--- src/rtl/syncfifo.sv ---
// syncfifo: single-clock parametrised FIFO with occupancy count, programmable
// almost-full / almost-empty thresholds, optional first-word-fall-through
// output and sticky overflow / underflow error flags.
//
// Parameters
//   WIDTH     data width in bits (>= 1)
//   DEPTH     number of entries, power of two, >= 2
//   AF_LEVEL  almost_full  asserts when count >= AF_LEVEL
//   AE_LEVEL  almost_empty asserts when count <= AE_LEVEL
//   FWFT      0 = registered read, 1 = first-word-fall-through
//
// Ports
//   clk           rising-edge clock
//   reset         asynchronous, active-low reset
//   write_en      write request
//   read_en       read request
//   err_clr       clears overflow / underflow (an error in the same cycle wins)
//   data_in       write data
//   out           read data (FWFT=1: head word, valid while empty=0)
//   full, empty, almost_full, almost_empty   decoded from the registered count
//   count         current occupancy, 0..DEPTH
//   overflow      sticky: a write was rejected
//   underflow     sticky: a read was rejected
module syncfifo #(
    parameter int WIDTH    = 8,
    parameter int DEPTH    = 16,
    parameter int AF_LEVEL = DEPTH - 2,
    parameter int AE_LEVEL = 2,
    parameter int FWFT     = 0,
    localparam int AW      = $clog2(DEPTH),
    localparam int CW      = AW + 1
) (
    input  logic             clk,
    input  logic             reset,
    input  logic             write_en,
    input  logic             read_en,
    input  logic             err_clr,
    input  logic [WIDTH-1:0] data_in,
    output logic [WIDTH-1:0] out,
    output logic             full,
    output logic             empty,
    output logic             almost_full,
    output logic             almost_empty,
    output logic [CW-1:0]    count,
    output logic             overflow,
    output logic             underflow
);

    logic [WIDTH-1:0] mem_q [DEPTH];
    logic [AW-1:0]    wr_ptr_q;
    logic [AW-1:0]    rd_ptr_q;
    logic [CW-1:0]    count_q;
    logic [CW-1:0]    count_d;
    logic             overflow_q;
    logic             overflow_d;
    logic             underflow_q;
    logic             underflow_d;
    logic             rd_ok;
    logic             wr_ok;

    // A write into a full FIFO is still accepted when a read frees a slot
    // in the same cycle.
    assign rd_ok = read_en && !empty;
    assign wr_ok = write_en && (!full || rd_ok);

    always_comb begin
        count_d = count_q;
        if (wr_ok && !rd_ok) begin
            count_d = count_q + 1'b1;
        end else if (rd_ok && !wr_ok) begin
            count_d = count_q - 1'b1;
        end
    end

    // Setting has priority over clearing so no error event is ever lost.
    always_comb begin
        overflow_d  = overflow_q;
        underflow_d = underflow_q;
        if (err_clr) begin
            overflow_d  = 1'b0;
            underflow_d = 1'b0;
        end
        if (write_en && !wr_ok) begin
            overflow_d = 1'b1;
        end
        if (read_en && !rd_ok) begin
            underflow_d = 1'b1;
        end
    end

    // Storage is deliberately left out of reset so it maps onto RAM.
    always_ff @(posedge clk) begin
        if (wr_ok) begin
            mem_q[wr_ptr_q] <= data_in;
        end
    end

    always_ff @(posedge clk or negedge reset) begin
        if (!reset) begin
            wr_ptr_q    <= '0;
            rd_ptr_q    <= '0;
            count_q     <= '0;
            overflow_q  <= 1'b0;
            underflow_q <= 1'b0;
        end else begin
            if (wr_ok) begin
                wr_ptr_q <= wr_ptr_q + 1'b1;
            end
            if (rd_ok) begin
                rd_ptr_q <= rd_ptr_q + 1'b1;
            end
            count_q     <= count_d;
            overflow_q  <= overflow_d;
            underflow_q <= underflow_d;
        end
    end

    generate
        if (FWFT != 0) begin : g_fwft
            // Head word is shown directly; meaningless while empty.
            assign out = mem_q[rd_ptr_q];
        end else begin : g_reg
            logic [WIDTH-1:0] out_q;
            always_ff @(posedge clk or negedge reset) begin
                if (!reset) begin
                    out_q <= '0;
                end else if (rd_ok) begin
                    out_q <= mem_q[rd_ptr_q];
                end
            end
            assign out = out_q;
        end
    endgenerate

    assign count        = count_q;
    assign full         = (count_q == CW'(DEPTH));
    assign empty        = (count_q == '0);
    assign almost_full  = (count_q >= CW'(AF_LEVEL));
    assign almost_empty = (count_q <= CW'(AE_LEVEL));
    assign overflow     = overflow_q;
    assign underflow    = underflow_q;

endmodule

--- config.mk ---
export PLATFORM = ihp-sg13g2
export DESIGN_NAME = syncfifo
export DESIGN_NICKNAME = d
export VERILOG_FILES = /design/src/rtl/syncfifo.sv
export SDC_FILE = /design/constraint.sdc
export NUM_CORES = 1
export LEC_CHECK = 0
export BUFFER_PORTS_ARGS = -buffer_cell sg13g2_buf_2
export CORE_ASPECT_RATIO = 2
export CORE_MARGIN = 24
export CORE_UTILIZATION = 43
export DETAILED_ROUTE_END_ITERATION = 10
export MAX_ROUTING_LAYER = Metal4
export PLACE_DENSITY = 0.71
export SETUP_SLACK_MARGIN = 0.4
export SLEW_MARGIN = 25
export SYNTH_ARGS = -nofsm -noshare
export SYNTH_HDL_FRONTEND = slang
export SYNTH_SLANG_ARGS = --single-unit
export TNS_END_PERCENT = 100
--- constraint.sdc ---
create_clock -name clk -period 2.7 [get_ports clk]
set_input_delay 0.54 -clock clk [delete_from_list [all_inputs] [get_ports clk]]
set_output_delay 0.54 -clock clk [all_outputs]
set_load 0.1 [all_outputs]
==> results of run 1 <==
metrics by stage:
step / instances / setup slack, ns
finish: 698 / 0.602
global route: 698 / 0.472
CTS: 698 / 0.575
detailed placement: 640 / 0.755
global placement: 640 / 0.739
floorplan: 626 / 0.886
routing by layer:
layer   track usage [%]  part of all wire, %  routed length (um)
Metal2             16.9                   58               13200
Metal5                -                    0                   0
Metal3             8.18                   38                8490
Metal4            0.206                  4.1                 924
final timing paths:
kind / start / to / slack [ns] / cells past startpoint
max: count[0]$_DFFE_PN0P_ / empty / 0.60 / 4
min: mem_q[5][2]$_DFFE_PP_ / mem_q[5][2]$_DFFE_PP_ / 0.32 / 1
max reg2reg: count[0]$_DFFE_PN0P_ / out[5]$_DFFE_PN0P_ / 0.94 / 7
min reg2reg: mem_q[5][2]$_DFFE_PP_ / mem_q[5][2]$_DFFE_PP_ / 0.32 / 1
max in group asynchronous: reset / out[1]$_DFFE_PN0P_ / 1.84 / 3
min in group asynchronous: reset / count[0]$_DFFE_PN0P_ / 0.39 / 1
layout make-up:
| type | count | area, um^2 | share of cell area [%] |
|---|---|---|---|
| Clock buffer | 49 | 1500 | 9.72 |
| Clock inverter | 9 | 49.0 | 0.316 |
| Inverter | 7 | 38.1 | 0.246 |
| Multi-Input combinational cell | 281 | 4980 | 32.1 |
| Sequential cell | 151 | 7400 | 47.8 |
| Tie cell | 128 | 929 | 6.00 |
| Timing Repair Buffer | 73 | 586 | 3.79 |
cell families (layout without fill, tap and decap cells):
kind of cell           after synthesis  in the layout  share of synthesized area, %
XOR/XNOR                             9              9                         0.983
AND/OR/NAND/NOR                     68             68                          4.79
other                                1            128                        0.0546
multiplexers                       173            173                          28.9
buffers and inverters               66            138                          6.92
AO/OA/AOI/OAI                       31             31                          2.73
flip-flops                         151            151                          55.7
placed cells by master (no fill, tap or decap):
cell type / netlist / final
or2_1: 1 / 1
nand4_1: 1 / 1
nor4_2: 4 / 5
inv_1: 7 / 16
a21o_1: 5 / 5
o21ai_1: 3 / 3
buf_16: 0 / 16
mux4_1: 34 / 34
a22oi_1: 2 / 2
a21oi_1: 10 / 10
nor2b_2: 1 / 1
a21oi_2: 4 / 4
nor2b_1: 8 / 8
xor2_1: 3 / 3
and2_1: 6 / 6
tiehi: 1 / 128
mux2_2: 9 / 9
nor2_1: 17 / 17
buf_2: 7 / 31
nand2_1: 14 / 14
nand3_1: 6 / 6
dfrbpq_1: 151 / 151
mux2_1: 130 / 130
and3_1: 2 / 2
xnor2_1: 6 / 6
buf_1: 5 / 42
nor3_1: 1 / 1
nand2b_1: 3 / 3
buf_8: 11 / 33
a221oi_1: 7 / 7
nand3b_1: 3 / 3
registers in the layout, indices dropped and copies added, names as in the netlist:
signal,count
wr_ptr_q,4
rd_ptr_q,4
underflow,1
overflow,1
count,5
out,8
mem_q,128
report_power, final:
| part | internal [mW] | switching, mW | total, mW |
|---|---|---|---|
| combinational | 1.46 | 1.29 | 2.75 |
| clock | 1.76 | 0.768 | 2.53 |
| sequential | 4.49 | 0.446 | 4.94 |
worst register-to-register path: cells and delay by family (launching register included):
kind / cells / stage delay, ns
and+or+nand+nor: 2 / 0.53
AOI/OAI and AO/OA: 2 / 0.29
buffers and inverters: 3 / 0.54
DFF: 1 / 0.24
==> metrics, run 1 <==
max-fanout violation count 1; io pins 32; min Tclk post-route 2.10 ns; Setup crit end kind output port; Netlist Area Pre-Place 13300 um^2; via density per instance 6.25; total power 10.2 mW; crit-path max cell delay 0.35 ns; number of remaining DRC errors 0; Final Setup Violations 0; Starting Density 43.7%; n_diodes 0; latest clock arrival within the worst-skew pair 0.37 ns; synthesis-to-finish area growth 16.5%; most common cell in the netlist dfrbpq_1; fin area 15500 um^2; Post-DP Area 13900 um^2; Max transition margin 70.1%; first-pass GRT wire length 34600 um; Worst Hold Class flop to flop; post-CTS resize count 0; Worst Path Arrival 1.56 ns; DIE WIDTH 172 um; Crit Path Category flop to output port; nets 704; Fmax 477 MHz; worst-path cell chain nor4_2 > buf_1 > and2_1 > buf_2; grt ovf 0; Clock Path Buffers 3; final wirelength 22600 um; Pre-Repair DR Iteration Count 4; clock root cell buf_8; Crit Path Max Fanout 7; Layout Skew 0.00684 ns; leakage power 1040 nW; Core ar. 30400 um^2; status finished, violations left; Max Slew Vio Count 0; max cap viols 0; synth cell count leaders dfrbpq_1, mux2_1, mux4_1; post-synth cell types 33; die area 51100 um^2; register area share after synthesis 55.7%; die height 297 um; total global-route track usage 8.42%; PwrDens 660 nW/um^2; synthesis-stage register bit count 151; Worst Tran Pin Value 0.751 ns; # Taps 0; Clock Sinks 151; RSZ-0062 raised after global routing no; Top FF cell, synth dfrbpq_1; Fill cells 1655; VDD IR max 7.20 mV; CTS Buf Count 49; Routed WL per cell 32.4 um; final worst-path cycle share 77.7%; port bufs 31; Worst setup SP type flop; synth top area cells dfrbpq_1, mux2_1, mux4_1; row cnt 65; Worst EP required 2.16 ns; TritonCTS clock tree done; area leader, netlist dfrbpq_1; clock slew at reported path FFs 0.03 ns; largest net degree at the start of global routing 17; cell family with most CP delay simple AND/OR/NAND/NOR gates; Synth Instances 499; setup TNS 0 ns; Util after Layout 50.9%; Post-DP HPWL 16200 um; CP max stage cell nor4_2; remaining antenna violation count 0; Post-CTS Hold Fix Bufs 0; 1st-iter DRT viols 189; final RePlAce weighted congestion 0.599; Hold WS 0.316 ns; number of global-route vias before repair 4678; vias 4365; initial antenna violation count 0; share of cells above drive strength 1 14.2%; Synth top area share 55.7%; Setup Fix Bufs, Post-CTS 0; final hold violations 0; Worst Path Buf+Inv 2; H-tree depth 5; failing checks max-fanout violations; syn avg cell area 26.6 um^2; Ys Warns 1
Power figures use the tool's default switching activity.
==> run 2: changes to the inputs <==
--- a/config.mk
+++ b/config.mk
@@ -11,7 +11,7 @@
 export CORE_UTILIZATION = 43
 export DETAILED_ROUTE_END_ITERATION = 10
 export MAX_ROUTING_LAYER = Metal4
-export PLACE_DENSITY = 0.71
+export PLACE_DENSITY = 0.73
 export SETUP_SLACK_MARGIN = 0.4
 export SLEW_MARGIN = 25
 export SYNTH_ARGS = -nofsm -noshare
==> constraint.sdc (replaced) <==
create_clock -name clk -period 1.8 [get_ports clk]
set_input_delay 0.36 -clock clk [delete_from_list [all_inputs] [get_ports clk]]
set_output_delay 0.36 -clock clk [all_outputs]
set_load 0.1 [all_outputs]
==> run 2 against run 1 <==
- largest cell class unchanged
- sequential share of layout area fell by 1.2 points
- first-iteration DRC count rose by 34%
- sequential power rose by 50%
- the run still ends with max-fanout violations unresolved
- power rose by 53%
- wire length rose by 3.9%
==> metrics, run 2 (synthesis results as in run 1) <==
Max Slew Vio Count 0 (unchanged); Layout Skew 0.00781 ns (+0.000970 ns); Fmax 684 MHz; initial antenna violation count 0 (unchanged); final worst-path cycle share 81.2%; grt ovf 0 (unchanged); via density per instance 6.07 (-2.9%); Clock Path Buffers 3 (unchanged); Post-DP HPWL 16600 um (+2.6%); Top reg by flops mem_q; Crit Path Category flop to output port; nets 731 (+3.8%); number of remaining DRC errors 0 (unchanged); max cap viols 0 (unchanged); Worst Hold Class input pin to flop; total power 15.6 mW (+53%); port bufs 31 (unchanged); share of cells above drive strength 1 18.3% (+4.2 points); Post-DP Area 14100 um^2 (+0.90%); io pins 32 (unchanged); Core ar. 30400 um^2 (unchanged); VDD IR max 28.2 mV (+290%); max-fanout violation count 1 (unchanged); largest net degree at the start of global routing 17 (unchanged); final hold violations 0 (unchanged); Crit Path Max Fanout 4 (-3); Cells after DPL 647 (+1.1%); pre-CTS WS 0.151 ns (-0.604 ns); Fill cells 1578 (-4.7%); leakage power 1030 nW (-1.0%); Clock Sinks 151 (unchanged); first-pass GRT wire length 35700 um (+3.3%); clock root cell buf_8; # Taps 0 (unchanged); fin area 15900 um^2 (+2.8%); Final Setup Violations 0 (unchanged); CTS Buf Count 49 (unchanged); most common cell after layout, fill and taps aside dfrbpq_1; setup TNS 0 ns (unchanged); min Tclk post-route 1.46 ns; Routed WL per cell 32.4 um (about the same); vias 4403 (+0.87%); final RePlAce weighted congestion 0.594 (-0.89%); Largest register FFs 128 (unchanged); TritonCTS clock tree done; Setup crit end kind output port; Final WS setup 0.338 ns (-0.264 ns); Worst EP required 1.44 ns (-0.72 ns); Worst Path Arrival 1.10 ns (-0.46 ns); Starting Density 43.7% (unchanged); die height 297 um (unchanged); 1st-iter DRT viols 253 (+34%); row cnt 65 (unchanged); failing checks max-fanout violations; Pre-Repair DR Iteration Count 4 (unchanged); Max transition margin 81.6% (+12 points); total global-route track usage 8.73% (+0.30 points); RSZ-0062 raised after global routing yes; final wirelength 23500 um (+3.9%); latest clock arrival within the worst-skew pair 0.37 ns (about the same); status finished, violations left; Worst Tran Pin Value 0.462 ns (-0.289 ns); clock slew at reported path FFs 0.03 ns (about the same); synthesis-to-finish area growth 19.8%; Worst setup SP type flop; PwrDens 980 nW/um^2 (+48%); commonest cells after routing, fill and taps aside dfrbpq_1, mux2_1, tiehi; remaining antenna violation count 0 (unchanged); non-filler instance count after layout 725 (+3.9%); DIE WIDTH 172 um (unchanged); die area 51100 um^2 (unchanged); H-tree depth 5 (unchanged); number of global-route vias before repair 4782 (+2.2%); n_diodes 0 (unchanged)
-- run 2: changes by cell type in the layout (fill, tap and decap cells not counted), moves of 2 or more --
cell / delta
and2_2: +4
dfrbpq_2: +6
dfrbpq_1: -6
buf_1: +7
nand2_2: +3
nand2_1: -3
buf_2: +8
and2_1: -4
buf_4: +5
buf_16: +2
buf_8: +5
-- run 2: final cells by class --
class                      count  area, um^2  share of cell area [%]
inverter                       7        38.1                   0.239
clock inverter                 9        49.0                   0.308
multi-input combinational    281        5000                    31.4
tie                          128         929                    5.84
timing repair buffer         100         991                    6.23
clock buffer                  49        1500                    9.45
sequential                   151        7410                    46.6
-- run 2: metrics by stage --
stage / util, % / hold WS, ns
after floorplan: - / 0.299
after global placement: 46.2 / 0.305
after detailed placement: 46.2 / 0.308
after CTS: 51.9 / 0.161
after global routing: 52.3 / 0.151
final: 52.3 / 0.184
-- run 2: worst paths after layout --
| check | start | to | slack [ns] | cells after the start |
|---|---|---|---|---|
| setup / recovery | count[0]$_DFFE_PN0P_ | empty | 0.34 | 4 |
| hold / removal | err_clr | overflow$_DFFE_PN0P_ | 0.18 | 3 |
| setup reg to reg | rd_ptr_q[1]$_DFFE_PN0P_ | out[0]$_DFFE_PN0P_ | 0.47 | 4 |
| hold reg to reg | out[3]$_DFFE_PN0P_ | out[3]$_DFFE_PN0P_ | 0.31 | 2 |
| max in group asynchronous | reset | count[0]$_DFFE_PN0P_ | 1.28 | 2 |
| min in group asynchronous | reset | count[2]$_DFFE_PN0P_ | 0.21 | 1 |
-- run 2: critical path, stage by stage, from the launching register on --
cell	delay [ns]
dfrbpq_2	0.19
nor4_2	0.17
buf_2	0.13
and2_2	0.14
buf_16	0.10
-- run 2: metal layers --
metal	global-route usage (%)	up-vias	routed length, um
Metal5	-	-	0
Metal1	-	2270	-
Metal4	0.651	0	1230
Metal2	17.7	2014	13700
Metal3	8.04	119	8530
-- run 2: where the power goes --
| part | total (mW) | switching, mW | internal (mW) |
|---|---|---|---|
| Combinational | 4.37 | 2.02 | 2.36 |
| Sequential | 7.43 | 0.678 | 6.75 |
| Clock | 3.80 | 1.15 | 2.65 |
| Total | 15.6 | 3.85 | 11.8 |
-- run 2: timing repair --
action | in CTS | in global routing
gates resized for setup | 12 | 15
pin swaps | 2 | 5
setup buffers | 12 | 8
endpoints found under the setup margin | 89 | 80
hold buffers | 0 | 0
==> run 3: changes to the inputs <==
--- a/config.mk
+++ b/config.mk
@@ -5,13 +5,14 @@
 export SDC_FILE = /design/constraint.sdc
 export NUM_CORES = 1
 export LEC_CHECK = 0
+export ABC_AREA = 1
 export BUFFER_PORTS_ARGS = -buffer_cell sg13g2_buf_2
 export CORE_ASPECT_RATIO = 2
 export CORE_MARGIN = 24
 export CORE_UTILIZATION = 43
 export DETAILED_ROUTE_END_ITERATION = 10
 export MAX_ROUTING_LAYER = Metal4
-export PLACE_DENSITY = 0.73
+export PLACE_DENSITY = 0.74
 export SETUP_SLACK_MARGIN = 0.4
 export SLEW_MARGIN = 25
 export SYNTH_ARGS = -nofsm -noshare
==> constraint.sdc (replaced) <==
create_clock -name clk -period 1.2 [get_ports clk]
set_input_delay 0.24 -clock clk [delete_from_list [all_inputs] [get_ports clk]]
set_output_delay 0.24 -clock clk [all_outputs]
set_load 0.1 [all_outputs]
==> run 3 against run 2 <==
- synthesized cell count is 56% higher
- sequential power grew 51%
- sequential share of layout area fell by 8.5 points
- register-to-register slack worse by 0.76 ns
- critical path depth is 8 higher
- cell count up 59%
- clock power grew 53%
- the flow finishes with violations (max-fanout violations, negative setup slack)
- via count is 65% higher
- non-clock buffer count up 140
- die area fell by 1.9%
==> metrics, run 3 <==
failing checks max-fanout violations, negative setup slack; first-pass GRT wire length 49100 um (+37%); Final Setup Violations 149 (+149); Core ar. 29600 um^2 (-2.7%); port bufs 31 (unchanged); clock slew at reported path FFs 0.03 ns (about the same); Max Slew Vio Count 0 (unchanged); min Tclk post-route 1.49 ns; most common cell in the netlist nand2_1; Setup crit end kind flop; final worst-path cycle share 124%; die height 294 um (-1.0%); Clock Sinks 151 (unchanged); CTS Buf Count 49 (unchanged); Routed WL per cell 30.4 um (-5.9%); synth cell count leaders nand2_1, o21ai_1, dfrbpq_1; Crit path depth 12 (+8); Starting Density 43.8% (+0.11 points); TritonCTS clock tree done; Worst Path Buf+Inv 4 (+2); area leader, netlist dfrbpq_1; Top reg by flops mem_q; total global-route track usage 12.2% (+3.5 points); CP endpoint count[1]$_DFFE_PN0P_; io pins 32 (unchanged); Crit Path Max Fanout 5 (+1); internal power 18.6 mW (+58%); synthesis-to-finish area growth 50.4%; worst-path cell chain nor2_2 > buf_1 > nand2_2 > nor2_2 > nor2_2 > buf_2 > inv_4 > nand3_1 > buf_1 > nand3_1 > nand2_1 > o21ai_1; number of remaining DRC errors 0 (unchanged); most common cell after layout, fill and taps aside o21ai_1; non-filler instance count after layout 1154 (+59%); Sw Ratio 30.2% (+5.5 points); FF-to-FF End count[1]$_DFFE_PN0P_; vias 7252 (+65%); leakage power 854 nW (-17%); grt ovf 0 (unchanged); Pre-Repair DR Iteration Count 4 (unchanged); area of the multi-input gates 5430 um^2 (+8.8%); share of cells above drive strength 1 35.8% (+17 points); Ys Warns 1 (unchanged); Clock Path Buffers 3 (unchanged); Top FF cell, synth dfrbpq_1; Synth top area share 57.1% (+1.4 points); R2R Path Start count[2]$_DFFE_PN0P_; remaining antenna violation count 0 (unchanged); Crit. Startpoint count[2]$_DFFE_PN0P_; Worst setup SP type flop; P_sw 8.02 mW (+110%); latest clock arrival within the worst-skew pair 0.38 ns (about the same); max cap viols 0 (unchanged); part of the power in registers 42.0% (-5.6 points); number of global-route vias before repair 6717 (+40%); VDD IR max 50.0 mV (+78%); # Taps 0 (unchanged); Worst Path Arrival 1.72 ns (+0.62 ns); Fill cells 1232 (-22%); Worst EP required 1.43 ns (about the same); Worst Hold Class input pin to flop; Max transition margin 87.5% (+5.9 points); PwrDens 1360 nW/um^2 (+39%); Reg2Reg Setup Slack -0.29 ns (-0.76 ns); n_diodes 0 (unchanged); cell family with most CP delay simple AND/OR/NAND/NOR gates; CP max stage cell dfrbpq_2; final hold violations 0 (unchanged); DIE WIDTH 171 um (-0.88%); post-synth cell types 29 (-12%); Netlist Area Pre-Place 13000 um^2 (-2.4%); Fmax 673 MHz; Clock power frac 21.9% (-2.5 points); Largest register FFs 128 (unchanged); H-tree depth 5 (unchanged); CP most frequent cell nor2_2; commonest cells after routing, fill and taps aside o21ai_1, nand2_2, dfrbpq_1; Worst Tran Pin Value 0.314 ns (-0.147 ns); row cnt 64 (-1.5%); Final WS setup -0.286 ns (-0.624 ns); via density per instance 6.28 (+3.5%); largest net degree at the start of global routing 17 (unchanged); die area 50100 um^2 (-1.9%); synthesis-stage register bit count 151 (unchanged); Post-DP HPWL 21700 um (+31%); synth top area cells dfrbpq_1, o21ai_1, nand2_1; Synth Instances 779 (+56%); 1st-iter DRT viols 715 (+180%); FF/Latch Area 7430 um^2 (+0.27%); Cells after DPL 1017 (+57%); final wirelength 35100 um (+50%); combinational share of power 36.2% (+8.2 points); status finished, violations left; Crit Path Category flop to flop; pre-CTS WS -0.0736 ns (-0.224 ns); register area share after synthesis 57.1% (+1.4 points); RSZ-0062 raised after global routing yes; worst-case reg-to-reg path depth 12 (+8); crit-path max cell delay 0.19 ns (about the same); final RePlAce weighted congestion 0.636 (+7.1%); Layout Skew 0.0174 ns (+0.00956 ns); nets 1160 (+59%); max-fanout violation count 1 (unchanged); initial antenna violation count 0 (unchanged); clock root cell buf_8; syn avg cell area 16.6 um^2 (-38%)
-- run 3: cell types whose count changed in the layout (fill, tap and decap cells not counted), moves of 23 or more --
cell,before,now
buf_1,49,89
buf_16,18,41
buf_8,38,102
mux2_1,130,0
mux4_1,34,0
nand2_1,11,34
nand2_2,3,153
nand2b_1,3,42
nand3_1,6,56
o21ai_1,3,157
-- run 3: timing repair --
action | 4_1_cts | 5_1_grt
pin swaps | 35 | 25
resized for setup | 289 | 55
setup buffers | 46 | 32
hold buffers | 0 | 1
hold endpoints to repair | 0 | 1
setup endpoints to repair | 168 | 170
-- run 3: worst register-to-register path, stage by stage, from the launching register on --
cell,delay [ns]
dfrbpq_2,0.19
nor2_2,0.10
buf_1,0.11
nand2_2,0.08
nor2_2,0.12
nor2_2,0.10
buf_2,0.10
inv_4,0.03
nand3_1,0.19
buf_1,0.13
nand3_1,0.04
nand2_1,0.05
o21ai_1,0.11
-- run 3: stage by stage --
step / hold slack (ns) / area, um^2 / TNS, ns / util [%] / total power [mW]
2_1_floorplan: 0.265 / 14000 / -22.18 / - / 14.9
3_3_place_gp: 0.274 / 15200 / -0.487 / 51.3 / 17.2
3_5_place_dp: 0.278 / 15200 / -2.64 / 51.3 / 17.4
4_1_cts: 0.00625 / 18900 / -3.43 / 63.9 / 25.4
5_1_grt: 0.0564 / 19500 / -40.88 / 65.9 / 27.6
6_report: 0.0939 / 19500 / -24.59 / 65.9 / 26.6
-- run 3: logic make-up after synthesis --
kind of cell    synth area share (%)
flops                           57.1
compound gates                  15.4
other cells                   0.0560
simple gates                    21.0
xor+xnor                       0.896
buf+inv                         5.67
-- run 3: cell type report --
type	instances	area share (%)
timing repair buffer	240	20.2
clock inverter	9	0.251
inverter	30	1.07
clock buffer	49	7.71
tie	128	4.76
sequential	151	38.1
multi-input combinational	547	27.9
-- run 3: how the worst min path moves through the flow --
stage / from / end / cells past startpoint
2_1_floorplan: mem_q[15][4]$_DFFE_PP_ / mem_q[15][4]$_DFFE_PP_ / 2
3_3_place_gp: mem_q[15][4]$_DFFE_PP_ / mem_q[15][4]$_DFFE_PP_ / 2
3_5_place_dp: mem_q[13][0]$_DFFE_PP_ / mem_q[13][0]$_DFFE_PP_ / 2
4_1_cts: err_clr / underflow$_DFFE_PN0P_ / 2
5_1_grt: reset / count[0]$_DFFE_PN0P_ / 1
6_report: data_in[7] / mem_q[0][7]$_DFFE_PP_ / 3
-- run 3: layer usage --
layer	share of wire, %	up-vias	wire length [um]	track usage (%)
Metal4	13	0	4400	1.41
Metal2	57	3375	19900	25.8
Metal1	-	3376	-	-
Metal3	31	501	10900	9.97
Metal5	0	-	0	-
-- run 3: power by group through the flow --
| stage | clock network (mW) | logic, mW | registers [mW] |
|---|---|---|---|
| 2_1_floorplan | 0 | 3.67 | 11.2 |
| 3_3_place_gp | 0 | 6.40 | 10.8 |
| 3_5_place_dp | 0 | 6.54 | 10.8 |
| 4_1_cts | 5.77 | 8.59 | 11.1 |
| 5_1_grt | 6.08 | 10.2 | 11.3 |
| 6_report | 5.81 | 9.61 | 11.2 |
